$ cat src/rtl/mem_arb_pkg.sv
// mem_arb_pkg: shared types and constants for the two-port memory arbiter.
// Sequencer states and the port index encoding used on the grant output.
package mem_arb_pkg;

    typedef enum logic [1:0] {
        IDLE = 2'd0,
        LO   = 2'd1,
        HI   = 2'd2,
        FIN  = 2'd3
    } state_t;

    localparam logic PORT_C = 1'b0;
    localparam logic PORT_H = 1'b1;

endpackage

$ cat src/rtl/mem_arb_pick.sv
// mem_arb_pick: combinational grant selection between the CPU and host ports.
// A port whose ack is high this cycle is masked so it cannot be re-granted
// while its requester is still seeing the completion pulse.
// Build macro MEM_ARB_ROUND_ROBIN_EN: when defined, ties go to the port named
// by prio (the one not granted last); otherwise C always wins ties.
module mem_arb_pick
    import mem_arb_pkg::*;
(
    input  logic c_req,
    input  logic h_req,
    input  logic c_mask,
    input  logic h_mask,
`ifdef MEM_ARB_ROUND_ROBIN_EN
    input  logic prio,
`endif
    output logic valid,
    output logic port
);

    logic c_live;
    logic h_live;

    // Mask acked ports, then resolve the winner.
    always_comb begin
        c_live = c_req & ~c_mask;
        h_live = h_req & ~h_mask;
        valid  = c_live | h_live;
        port   = PORT_C;
`ifdef MEM_ARB_ROUND_ROBIN_EN
        if (c_live && h_live) begin
            port = prio;
        end else if (h_live) begin
            port = PORT_H;
        end
`else
        if (!c_live && h_live) begin
            port = PORT_H;
        end
`endif
    end

endmodule

$ cat src/rtl/mem_arbiter.sv
// mem_arbiter: shares one byte-wide memory port between the CPU (C) and the
// host/loader (H). Word accesses become two little-endian byte cycles; each
// granted transaction runs to completion before the next grant.
// Build macro MEM_ARB_ROUND_ROBIN_EN selects round-robin arbitration; when it
// is undefined, C has fixed priority and no pointer register exists.
module mem_arbiter
    import mem_arb_pkg::*;
#(
    parameter int ADDR_W = 16
) (
    input  logic              clock,
    input  logic              reset,
    input  logic              c_req,
    input  logic              c_we,
    input  logic              c_word,
    input  logic [ADDR_W-1:0] c_addr,
    input  logic [15:0]       c_wdata,
    output logic [15:0]       c_rdata,
    output logic              c_ack,
    input  logic              h_req,
    input  logic              h_we,
    input  logic              h_word,
    input  logic [ADDR_W-1:0] h_addr,
    input  logic [15:0]       h_wdata,
    output logic [15:0]       h_rdata,
    output logic              h_ack,
    output logic [ADDR_W-1:0] mem_addr,
    output logic              mem_we,
    output logic [7:0]        mem_wdata,
    input  logic [7:0]        mem_rdata,
    output logic              busy,
    output logic              grant
);

    state_t state_reg, state_next;

    logic              grant_reg, grant_next;
    logic              we_reg, we_next;
    logic              word_reg, word_next;
    logic [7:0]        wdata_hi_reg, wdata_hi_next;
    logic [7:0]        lo_reg, lo_next;
    logic [ADDR_W-1:0] mem_addr_reg, mem_addr_next;
    logic              mem_we_reg, mem_we_next;
    logic [7:0]        mem_wdata_reg, mem_wdata_next;
    logic [15:0]       c_rdata_reg, c_rdata_next;
    logic [15:0]       h_rdata_reg, h_rdata_next;
    logic              c_ack_reg, c_ack_next;
    logic              h_ack_reg, h_ack_next;

    logic              pick_valid;
    logic              pick_port;
    logic              sel_we;
    logic              sel_word;
    logic [ADDR_W-1:0] sel_addr;
    logic [15:0]       sel_wdata;
    logic [15:0]       fin_rdata;

`ifdef MEM_ARB_ROUND_ROBIN_EN
    logic prio_reg;

    // Pointer names the port that wins the next tie: the one not granted last.
    always_ff @(posedge clock) begin
        if (reset) begin
            prio_reg <= PORT_C;
        end else if (state_reg == IDLE && pick_valid) begin
            prio_reg <= ~pick_port;
        end
    end
`endif

    mem_arb_pick u_pick (
        .c_req  (c_req),
        .h_req  (h_req),
        .c_mask (c_ack_reg),
        .h_mask (h_ack_reg),
`ifdef MEM_ARB_ROUND_ROBIN_EN
        .prio   (prio_reg),
`endif
        .valid  (pick_valid),
        .port   (pick_port)
    );

    // State register.
    always_ff @(posedge clock) begin
        if (reset) begin
            state_reg <= IDLE;
        end else begin
            state_reg <= state_next;
        end
    end

    // Next-state logic: IDLE -> LO -> (HI for words) -> FIN -> IDLE.
    always_comb begin
        state_next = state_reg;
        unique case (state_reg)
            IDLE: if (pick_valid) state_next = LO;
            LO:   state_next = word_reg ? HI : FIN;
            HI:   state_next = FIN;
            FIN:  state_next = IDLE;
            default: state_next = IDLE;
        endcase
    end

    // Output/datapath next values for each state.
    always_comb begin
        grant_next     = grant_reg;
        we_next        = we_reg;
        word_next      = word_reg;
        wdata_hi_next  = wdata_hi_reg;
        lo_next        = lo_reg;
        mem_addr_next  = mem_addr_reg;
        mem_we_next    = 1'b0;
        mem_wdata_next = mem_wdata_reg;
        c_rdata_next   = c_rdata_reg;
        h_rdata_next   = h_rdata_reg;
        c_ack_next     = 1'b0;
        h_ack_next     = 1'b0;

        sel_we    = (pick_port == PORT_H) ? h_we    : c_we;
        sel_word  = (pick_port == PORT_H) ? h_word  : c_word;
        sel_addr  = (pick_port == PORT_H) ? h_addr  : c_addr;
        sel_wdata = (pick_port == PORT_H) ? h_wdata : c_wdata;
        // In FIN mem_rdata carries the last byte fetched (the only byte for
        // a byte access, the high byte for a word access).
        fin_rdata = word_reg ? {mem_rdata, lo_reg} : {8'h00, mem_rdata};

        unique case (state_reg)
            IDLE: begin
                if (pick_valid) begin
                    grant_next     = pick_port;
                    we_next        = sel_we;
                    word_next      = sel_word;
                    wdata_hi_next  = sel_wdata[15:8];
                    mem_addr_next  = sel_addr;
                    mem_we_next    = sel_we;
                    mem_wdata_next = sel_wdata[7:0];
                end
            end
            LO: begin
                if (word_reg) begin
                    mem_addr_next  = mem_addr_reg + ADDR_W'(1);
                    mem_we_next    = we_reg;
                    mem_wdata_next = wdata_hi_reg;
                end
            end
            HI: begin
                lo_next = mem_rdata;
            end
            FIN: begin
                if (grant_reg == PORT_H) begin
                    h_ack_next = 1'b1;
                    if (!we_reg) h_rdata_next = fin_rdata;
                end else begin
                    c_ack_next = 1'b1;
                    if (!we_reg) c_rdata_next = fin_rdata;
                end
            end
            default: ;
        endcase
    end

    // Datapath and output registers; everything clears on reset.
    always_ff @(posedge clock) begin
        if (reset) begin
            grant_reg     <= PORT_C;
            we_reg        <= 1'b0;
            word_reg      <= 1'b0;
            wdata_hi_reg  <= 8'h00;
            lo_reg        <= 8'h00;
            mem_addr_reg  <= '0;
            mem_we_reg    <= 1'b0;
            mem_wdata_reg <= 8'h00;
            c_rdata_reg   <= 16'h0000;
            h_rdata_reg   <= 16'h0000;
            c_ack_reg     <= 1'b0;
            h_ack_reg     <= 1'b0;
        end else begin
            grant_reg     <= grant_next;
            we_reg        <= we_next;
            word_reg      <= word_next;
            wdata_hi_reg  <= wdata_hi_next;
            lo_reg        <= lo_next;
            mem_addr_reg  <= mem_addr_next;
            mem_we_reg    <= mem_we_next;
            mem_wdata_reg <= mem_wdata_next;
            c_rdata_reg   <= c_rdata_next;
            h_rdata_reg   <= h_rdata_next;
            c_ack_reg     <= c_ack_next;
            h_ack_reg     <= h_ack_next;
        end
    end

    // Reset gates the write strobe directly so an aborted word write never
    // commits its second byte on the edge that samples reset.
    assign mem_we    = mem_we_reg & ~reset;
    assign mem_addr  = mem_addr_reg;
    assign mem_wdata = mem_wdata_reg;
    assign c_rdata   = c_rdata_reg;
    assign h_rdata   = h_rdata_reg;
    assign c_ack     = c_ack_reg;
    assign h_ack     = h_ack_reg;
    assign busy      = (state_reg != IDLE);
    assign grant     = grant_reg;

endmodule

$ cat config.mk
export PLATFORM = ihp-sg13g2
export DESIGN_NAME = mem_arbiter
export DESIGN_NICKNAME = d
export VERILOG_FILES = /design/src/rtl/mem_arb_pkg.sv /design/src/rtl/mem_arb_pick.sv /design/src/rtl/mem_arbiter.sv
export SDC_FILE = /design/constraint.sdc
export NUM_CORES = 1
export LEC_CHECK = 0
export BUFFER_PORTS_ARGS = -buffer_cell sg13g2_buf_2
export CORE_UTILIZATION = 50
export CTS_CLUSTER_SIZE = 7
export DETAILED_ROUTE_END_ITERATION = 7
export GPL_TIMING_DRIVEN = 0
export HOLD_SLACK_MARGIN = 0.03
export PLACE_DENSITY = 0.77
export SLEW_MARGIN = 20
export SYNTH_ARGS = -nofsm -noshare
export SYNTH_HDL_FRONTEND = slang
export SYNTH_SLANG_ARGS = --single-unit
$ cat constraint.sdc
create_clock -name clock -period 3.4 [get_ports clock]
set_input_delay 0.34 -clock clock [delete_from_list [all_inputs] [get_ports clock]]
set_output_delay 0.34 -clock clock [all_outputs]
set_load 0.02 [all_outputs]
==> flow_summary.toml, run 1 <==
[worst_setup_path]
cp-end-kind = "flip-flop"
cpPeakStageDelay_ps = 190
reg2reg_to = "mem_wdata[5]$_SDFFE_PP0P_"
critPathSlowestCell = "dfrbpq_1"
start_kind = "flip-flop"
crit_top_cell = "buf_1"
path_max_fanout = 8
cp.required_ps = 3600
r2r_setup_slack_ps = 1670
path_cells = "buf_8, buf_1, nor2_2, inv_1, a21oi_1, buf_4, buf_1, nor2_2, buf_4, buf_1, nand3_1, o21ai_1"
rr_startpoint = "state_reg[1]$_SDFFE_PP0P_"
criticalPathCategory = "flip-flop to flip-flop"
reg2reg_depth = 12
cp.arrival_ps = 1930

[cts]
numCtsBuffers = 17
postCtsHoldBufs = 0
cts_htree_levels = 4
postCtsSetupBuffers = 0
cts_sinks = 80
clock_latency_ps = 330
root_buffer = "buf_4"
clkSlewWorstSetupHoldPaths_ps = 30
post_cts_resized = 0
cts_tree = "built"
clk_path_buf_depth = 2

[synth]
synth_cell_types = 30
synth_top_area_frac = 0.488
synth_compound_area_frac = 0.115
syn_avg_cell_area_um2 = 16.2
synth_seq_cells = 80
syn_area_mm2 = 0.00803
yosysWarnings = 1
synthMuxAreaShare = 0.0904
synth_top_area_cell = "dfrbpq_1"
ys_seq_area_frac = 0.488
synth_comb_area_leader = "simple AND/OR/NAND/NOR gates"
yosys.area_share.simple = 0.249
synthTopCellsByArea = "dfrbpq_1 (49%), mux2_1 (9.0%), nor2_1 (6.4%), a21oi_1 (5.1%), nor3_1 (4.3%)"
synth-xor-area-share = 0
synth_cells = 497

[routing]
wire_per_inst_um = 26.2
routed_wl_um = 19900
vias = 4328
ant_nets = 0
dr.pass1.iters = 5
drc_errors = 0
drt_iter0_drc = 263
via_per_inst = 5.69

[floorplan]
ios = 141
start_util = 0.510
std_cell_rows = 33
fp.dieW_um = 162
die-area_mm2 = 0.0262
core_area_mm2 = 0.0157
die_h_um = 162
nWellTaps = 0

[layout]
synthToLayoutAreaGrowth_pct = 30.3
drive_gt1_frac = 0.247
final_util = 0.665
stdcell_area_mm2 = 0.0105
finalNonFillerCells = 761
antenna_cells = 0
fin_nets = 843
num-fill-cells = 839

[power_and_ir_drop]
switchingPower_mw = 0.500
switching_share = 0.210
cellPowerDensity_mw_per_mm2 = 227
power_mw = 2.38
p_comb_frac = 0.159
ir_worst_vdd_uv = 2510
seqPwrFrac = 0.588
leakage_nw = 381
p_clk_frac = 0.253
internal_power_mw = 1.88

[place]
pre_cts_slack_ps = 1650
place_inst = 744
portBuffers = 139
dpl_cell_area_mm2 = 0.0101
dp_hpwl_um = 16200
place_congestion = 0.572

[hold_path]
hold_depth = 3
holdCritStartpoint = "mem_rdata[5]"
hold_path_end = "lo_reg[5]$_SDFFE_PP0P_"
min_path_type = "input port to flip-flop"

[global_route]
grt_pass1_wl_um = 30200
gr-total-overflow = 0
antenna_found_initial = 0
grt_max_degree = 17
grt_pass1_vias = 4409
grt_use_total = 0.103

[sta]
setup_violations = 0
fin_crit_ps = 1730
rsz0062_at_grt = "false"
fin_setup_tns_ps = 0
slew_headroom = 0.886
fin_skew_ps = 4.64
final-hold-violation-count = 0
worst_pin_slew_ps = 285
slew_viol_final = 0
timing.final.crit_share = 0.508
drv_fanout = 1
hold_slack_ps = 204
fmax_mhz = 578
setup_slack_ps = 1670

[outcome]
violations = "max-fanout violations"
status = "finished, violations left"

[job]
cap_violations = 0
-- routing by layer --
metal   global-route usage  vias to the layer above  routed length (um)
Metal1                   -                     2236                   -
Metal2               0.265                     1951               10500
Metal3               0.157                      141                8610
Metal4             0.00295                        0                 807
Metal5                   0                        -                   0
-- cell usage after synthesis --
cell type	count
dfrbpq_1	80
and2_1	11
nor2b_2	1
and3_1	3
nand3b_1	1
inv_1	7
nand3_1	36
nor2_2	2
a22oi_1	8
nor2_1	71
nor2b_1	12
buf_2	11
nor3_1	38
a21oi_1	45
buf_4	5
o21ai_1	37
mux2_1	40
nand2_1	41
and4_1	1
or2_1	1
a221oi_1	4
nor3_2	2
nand4_1	4
nor4_2	2
tiehi	1
a21o_1	3
buf_8	5
buf_1	17
nand2b_1	4
nand2_2	4
-- cell usage in the layout, fill, tap and decap left out, types with 2 or more instances in the layout --
master	netlist	routed
a21o_1	3	3
a21oi_1	45	45
a221oi_1	4	4
a22oi_1	8	8
and2_1	11	11
and3_1	3	3
buf_1	17	46
buf_2	11	150
buf_4	5	6
buf_8	5	21
dfrbpq_1	80	80
inv_1	7	7
mux2_1	40	40
nand2_1	41	41
nand2_2	4	4
nand2b_1	4	4
nand3_1	36	36
nand4_1	4	4
nor2_1	71	71
nor2_2	2	2
nor2b_1	12	12
nor3_1	38	38
nor3_2	2	2
nor4_2	2	2
o21ai_1	37	37
tiehi	1	80
-- worst max-delay path, delay by kind of cell (launching register included) --
family          cells  cell delay (ps)
simple gates        3              410
compound gates      2              100
flops               1              190
buf+inv             7              870
-- how the worst max path moves through the flow --
stage,from,depth (start not counted),slack (ps),to
floorplan,mem_addr[1]$_SDFFE_PP0P_,6,2200,mem_addr[15]$_SDFFE_PP0P_
global placement,h_req,8,1930,mem_addr[14]$_SDFFE_PP0P_
detailed placement,h_req,9,1650,mem_addr[14]$_SDFFE_PP0P_
CTS,state_reg[1]$_SDFFE_PP0P_,12,1680,mem_wdata[0]$_SDFFE_PP0P_
global route,state_reg[1]$_SDFFE_PP0P_,12,1550,mem_wdata[5]$_SDFFE_PP0P_
finish,state_reg[1]$_SDFFE_PP0P_,12,1670,mem_wdata[5]$_SDFFE_PP0P_
-- kinds of logic (layout without fill, tap and decap cells) --
kind of cell,count (synthesis),after routing
buffers and inverters,45,230
DFF,80,80
and+or+nand+nor,234,234
other,1,80
muxes,40,40
AOI/OAI and AO/OA,97,97
-- area by class of cell --
class                           instances  area, um^2  area share
Buffer                                 38         414      0.0395
Clock buffer                           17         392      0.0374
Inverter                                7        38.1     0.00364
Multi-Input combinational cell        371        3650       0.349
Sequential cell                        80        3920       0.374
Tie cell                               80         581      0.0555
Timing Repair Buffer                  168        1470       0.141
-- power groups by stage --
stage | sequential [mW] | clock (mW) | combinational [mW]
after floorplan | 1.43 | 0 | 0.207
after global placement | 1.41 | 0 | 0.351
after detailed placement | 1.41 | 0 | 0.374
after CTS | 1.40 | 0.609 | 0.376
after global routing | 1.40 | 0.651 | 0.413
final | 1.40 | 0.602 | 0.378
Note: power is estimated with default switching activity, not from simulation.
==> run 2, diff against run 1 <==
Settings changed: ABC_AREA set to 1, PLACE_DENSITY 0.77 to 0.78.
Clock period 3.4 ns to 1.7 ns, I/O delays scaled along.
==> run 2 against run 1 <==
The flow still finishes with violations (max-fanout violations). Wire length shrank 0.74%. Global-route usage up 0.61 points. Clock power rose by 96%. Cell count increased by 4.3%. Sequential power increased by 100%. Critical path depth unchanged. Fmax is 5.4% higher. Sequential cell count unchanged. Count of clock-buffer cells in the layout stayed put. Register-to-register slack got worse by 1600 ps. Combinational power grew 110%. Die area fell by 4.8%.
==> flow_summary.toml, run 2 <==
[global_route]
grt_pass1_wl_um = 30100
grt_pass1_vias = 4491
antenna_found_initial = 0
grt_use_total = 0.109
gr-total-overflow = 0
grt_max_degree = 17

[worst_setup_path]
cp.required_ps = 1910
criticalPathCategory = "flip-flop to flip-flop"
critPathLaunch = "mem_addr[1]$_SDFFE_PP0P_"
start_kind = "flip-flop"
path_max_fanout = 4
worstSetupEndpoint = "mem_addr[14]$_SDFFE_PP0P_"
rr_startpoint = "mem_addr[1]$_SDFFE_PP0P_"
reg2reg_to = "mem_addr[14]$_SDFFE_PP0P_"
cp.arrival_ps = 1850
reg2reg_depth = 12
r2r_setup_slack_ps = 60
cp-end-kind = "flip-flop"

[cts]
clock_latency_ps = 330
numCtsBuffers = 17
cts_tree = "built"
root_buffer = "buf_4"
cts_sinks = 80
cts_htree_levels = 4
clkSlewWorstSetupHoldPaths_ps = 30
clk_path_buf_depth = 2

[routing]
dr_wl_metal3_um = 8310
via_per_inst = 5.56
drc_errors = 0
routed_wl_um = 19800
vias = 4416
ant_nets = 0
wl_metal2_um = 10400
dr_wl_metal4_um = 1070
dr.pass1.iters = 5
wire_per_inst_um = 24.9
drt_iter0_drc = 274

[sta]
timing.final.crit_share = 0.965
setup_slack_ps = 59.9
drv_fanout = 1
setup_violations = 0
slew_headroom = 0.889
hold_slack_ps = 50.4
fin_skew_ps = 2.72
fin_crit_ps = 1640
fmax_mhz = 610
worst_pin_slew_ps = 280
rsz0062_at_grt = "true"
slew_viol_final = 0
final-hold-violation-count = 0

[synth]
synth_top_area_cell = "dfrbpq_1"
synth_top_area_frac = 0.519
synthTopCellsByArea = "dfrbpq_1 (52%), a21oi_1 (12%), o21ai_1 (8.7%), nand2_1 (4.6%), inv_1 (4.1%)"
yosysWarnings = 1
synth_cells = 500
synth_seq_cells = 80
synth.cells.most_frequent = "a21oi_1 (99), dfrbpq_1 (80), o21ai_1 (72)"
syn_area_mm2 = 0.00754
ys_seq_area_frac = 0.519
yosysMostFrequentCell = "a21oi_1"
synth_cell_types = 22
syn_avg_cell_area_um2 = 15.1
synthFlopType = "dfrbpq_1"

[floorplan]
die-area_mm2 = 0.0249
fp.dieW_um = 158
ios = 141
nWellTaps = 0
start_util = 0.510
die_h_um = 158
core_area_mm2 = 0.0148
std_cell_rows = 32

[place]
dp_hpwl_um = 16000
place_inst = 754
pre_cts_slack_ps = 0.152
place_congestion = 0.531
dpl_cell_area_mm2 = 0.00964
portBuffers = 139

[layout]
stdcell_area_mm2 = 0.0103
antenna_cells = 0
drive_gt1_frac = 0.213
fin_nets = 876
final_util = 0.698
synthToLayoutAreaGrowth_pct = 36.9
final_common_cell = "buf_2"
finalNonFillerCells = 794
layout_common_cells = "buf_2 (141), a21oi_1 (99), dfrbpq_1 (80), tiehi (80), buf_1 (76)"

[power_and_ir_drop]
ir_worst_vdd_uv = 9990
cellPowerDensity_mw_per_mm2 = 468
leakage_nw = 341

[hold_path]
min_path_type = "input port to flip-flop"

[outcome]
status = "finished, violations left"
violations = "max-fanout violations"

[job]
cap_violations = 0
run 2: changes by cell type in the layout (fill, tap and decap cells not counted), moves of 9 or more:
cell,before,now
a21oi_1,45,99
nor2_1,71,21
inv_1,7,56
o21ai_1,37,72
buf_1,46,76
mux2_1,40,11
nor3_1,38,14
dlygate4sd3_1,0,14
nand2b_1,4,18
nand3_1,36,22
and2_1,11,0
nor2b_1,12,1
buf_2,150,141
run 2: cell type report:
type	instances	area (um^2)
clock buffer	17	392
multi-input combinational	326	3030
buffer	34	263
inverter	59	327
timing repair buffer	198	1820
fill	715	4470
tie	80	581
sequential	80	3920
run 2: worst max-delay path: stages, from the launching register on:
cell,delay (ps)
dfrbpq_1,230
nand2_2,100
nor3_2,140
nand4_1,140
buf_2,120
nor3_2,150
nand4_1,120
buf_2,120
nor3_2,120
inv_1,80
nand2b_2,40
nand3_1,90
a21oi_2,80
run 2: worst min path at each step:
stage / startpoint / endpoint / slack, ps / cells past startpoint
global route: mem_rdata[7] / c_rdata[15]$_SDFFE_PP0P_ / 40 / 3
finish: mem_rdata[3] / lo_reg[3]$_SDFFE_PP0P_ / 50 / 3
detailed placement: h_rdata[7]$_SDFFE_PP0P_ / h_rdata[7]$_SDFFE_PP0P_ / 280 / 2
global placement: h_rdata[1]$_SDFFE_PP0P_ / h_rdata[1]$_SDFFE_PP0P_ / 280 / 2
floorplan: h_wdata[12] / wdata_hi_reg[4]$_SDFFE_PP0P_ / 280 / 2
CTS: mem_rdata[6] / h_rdata[14]$_SDFFE_PP0P_ / 30 / 3
run 2: routing by layer:
| metal | global-route usage | part of all wire | up-vias |
|---|---|---|---|
| Metal1 | - | - | 2272 |
| Metal2 | 0.283 | 0.52 | 1958 |
| Metal3 | 0.162 | 0.42 | 184 |
| Metal4 | 0.00607 | 0.054 | 2 |
| Metal5 | 0 | 0.0012 | - |
run 2: through the flow:
step                power [mW]  TNS [ps]
floorplan                 3.30         0
detailed placement        3.63         0
global route              5.03      -196
global placement          3.57         0
CTS                       4.83         0
finish                    4.83         0
run 2: kinds of logic after synthesis:
family | after synthesis | share of synthesized area
buffers and inverters | 93 | 0.0779
muxes | 11 | 0.0265
DFF | 80 | 0.519
other | 1 | 0.000962
and+or+nand+nor | 133 | 0.148
AOI/OAI and AO/OA | 182 | 0.227
run 2: power breakdown:
part | switching (mW) | internal (mW)
clock | 0.476 | 0.708
combinational | 0.489 | 0.303
sequential | 0.0792 | 2.78
run 2: what timing repair did:
item	in CTS	in global routing
gates resized for setup	0	1
endpoints found under the setup margin	2	7
pin swaps	1	4
endpoints found under the hold margin	11	3
setup buffers	1	8
hold buffers	11	3
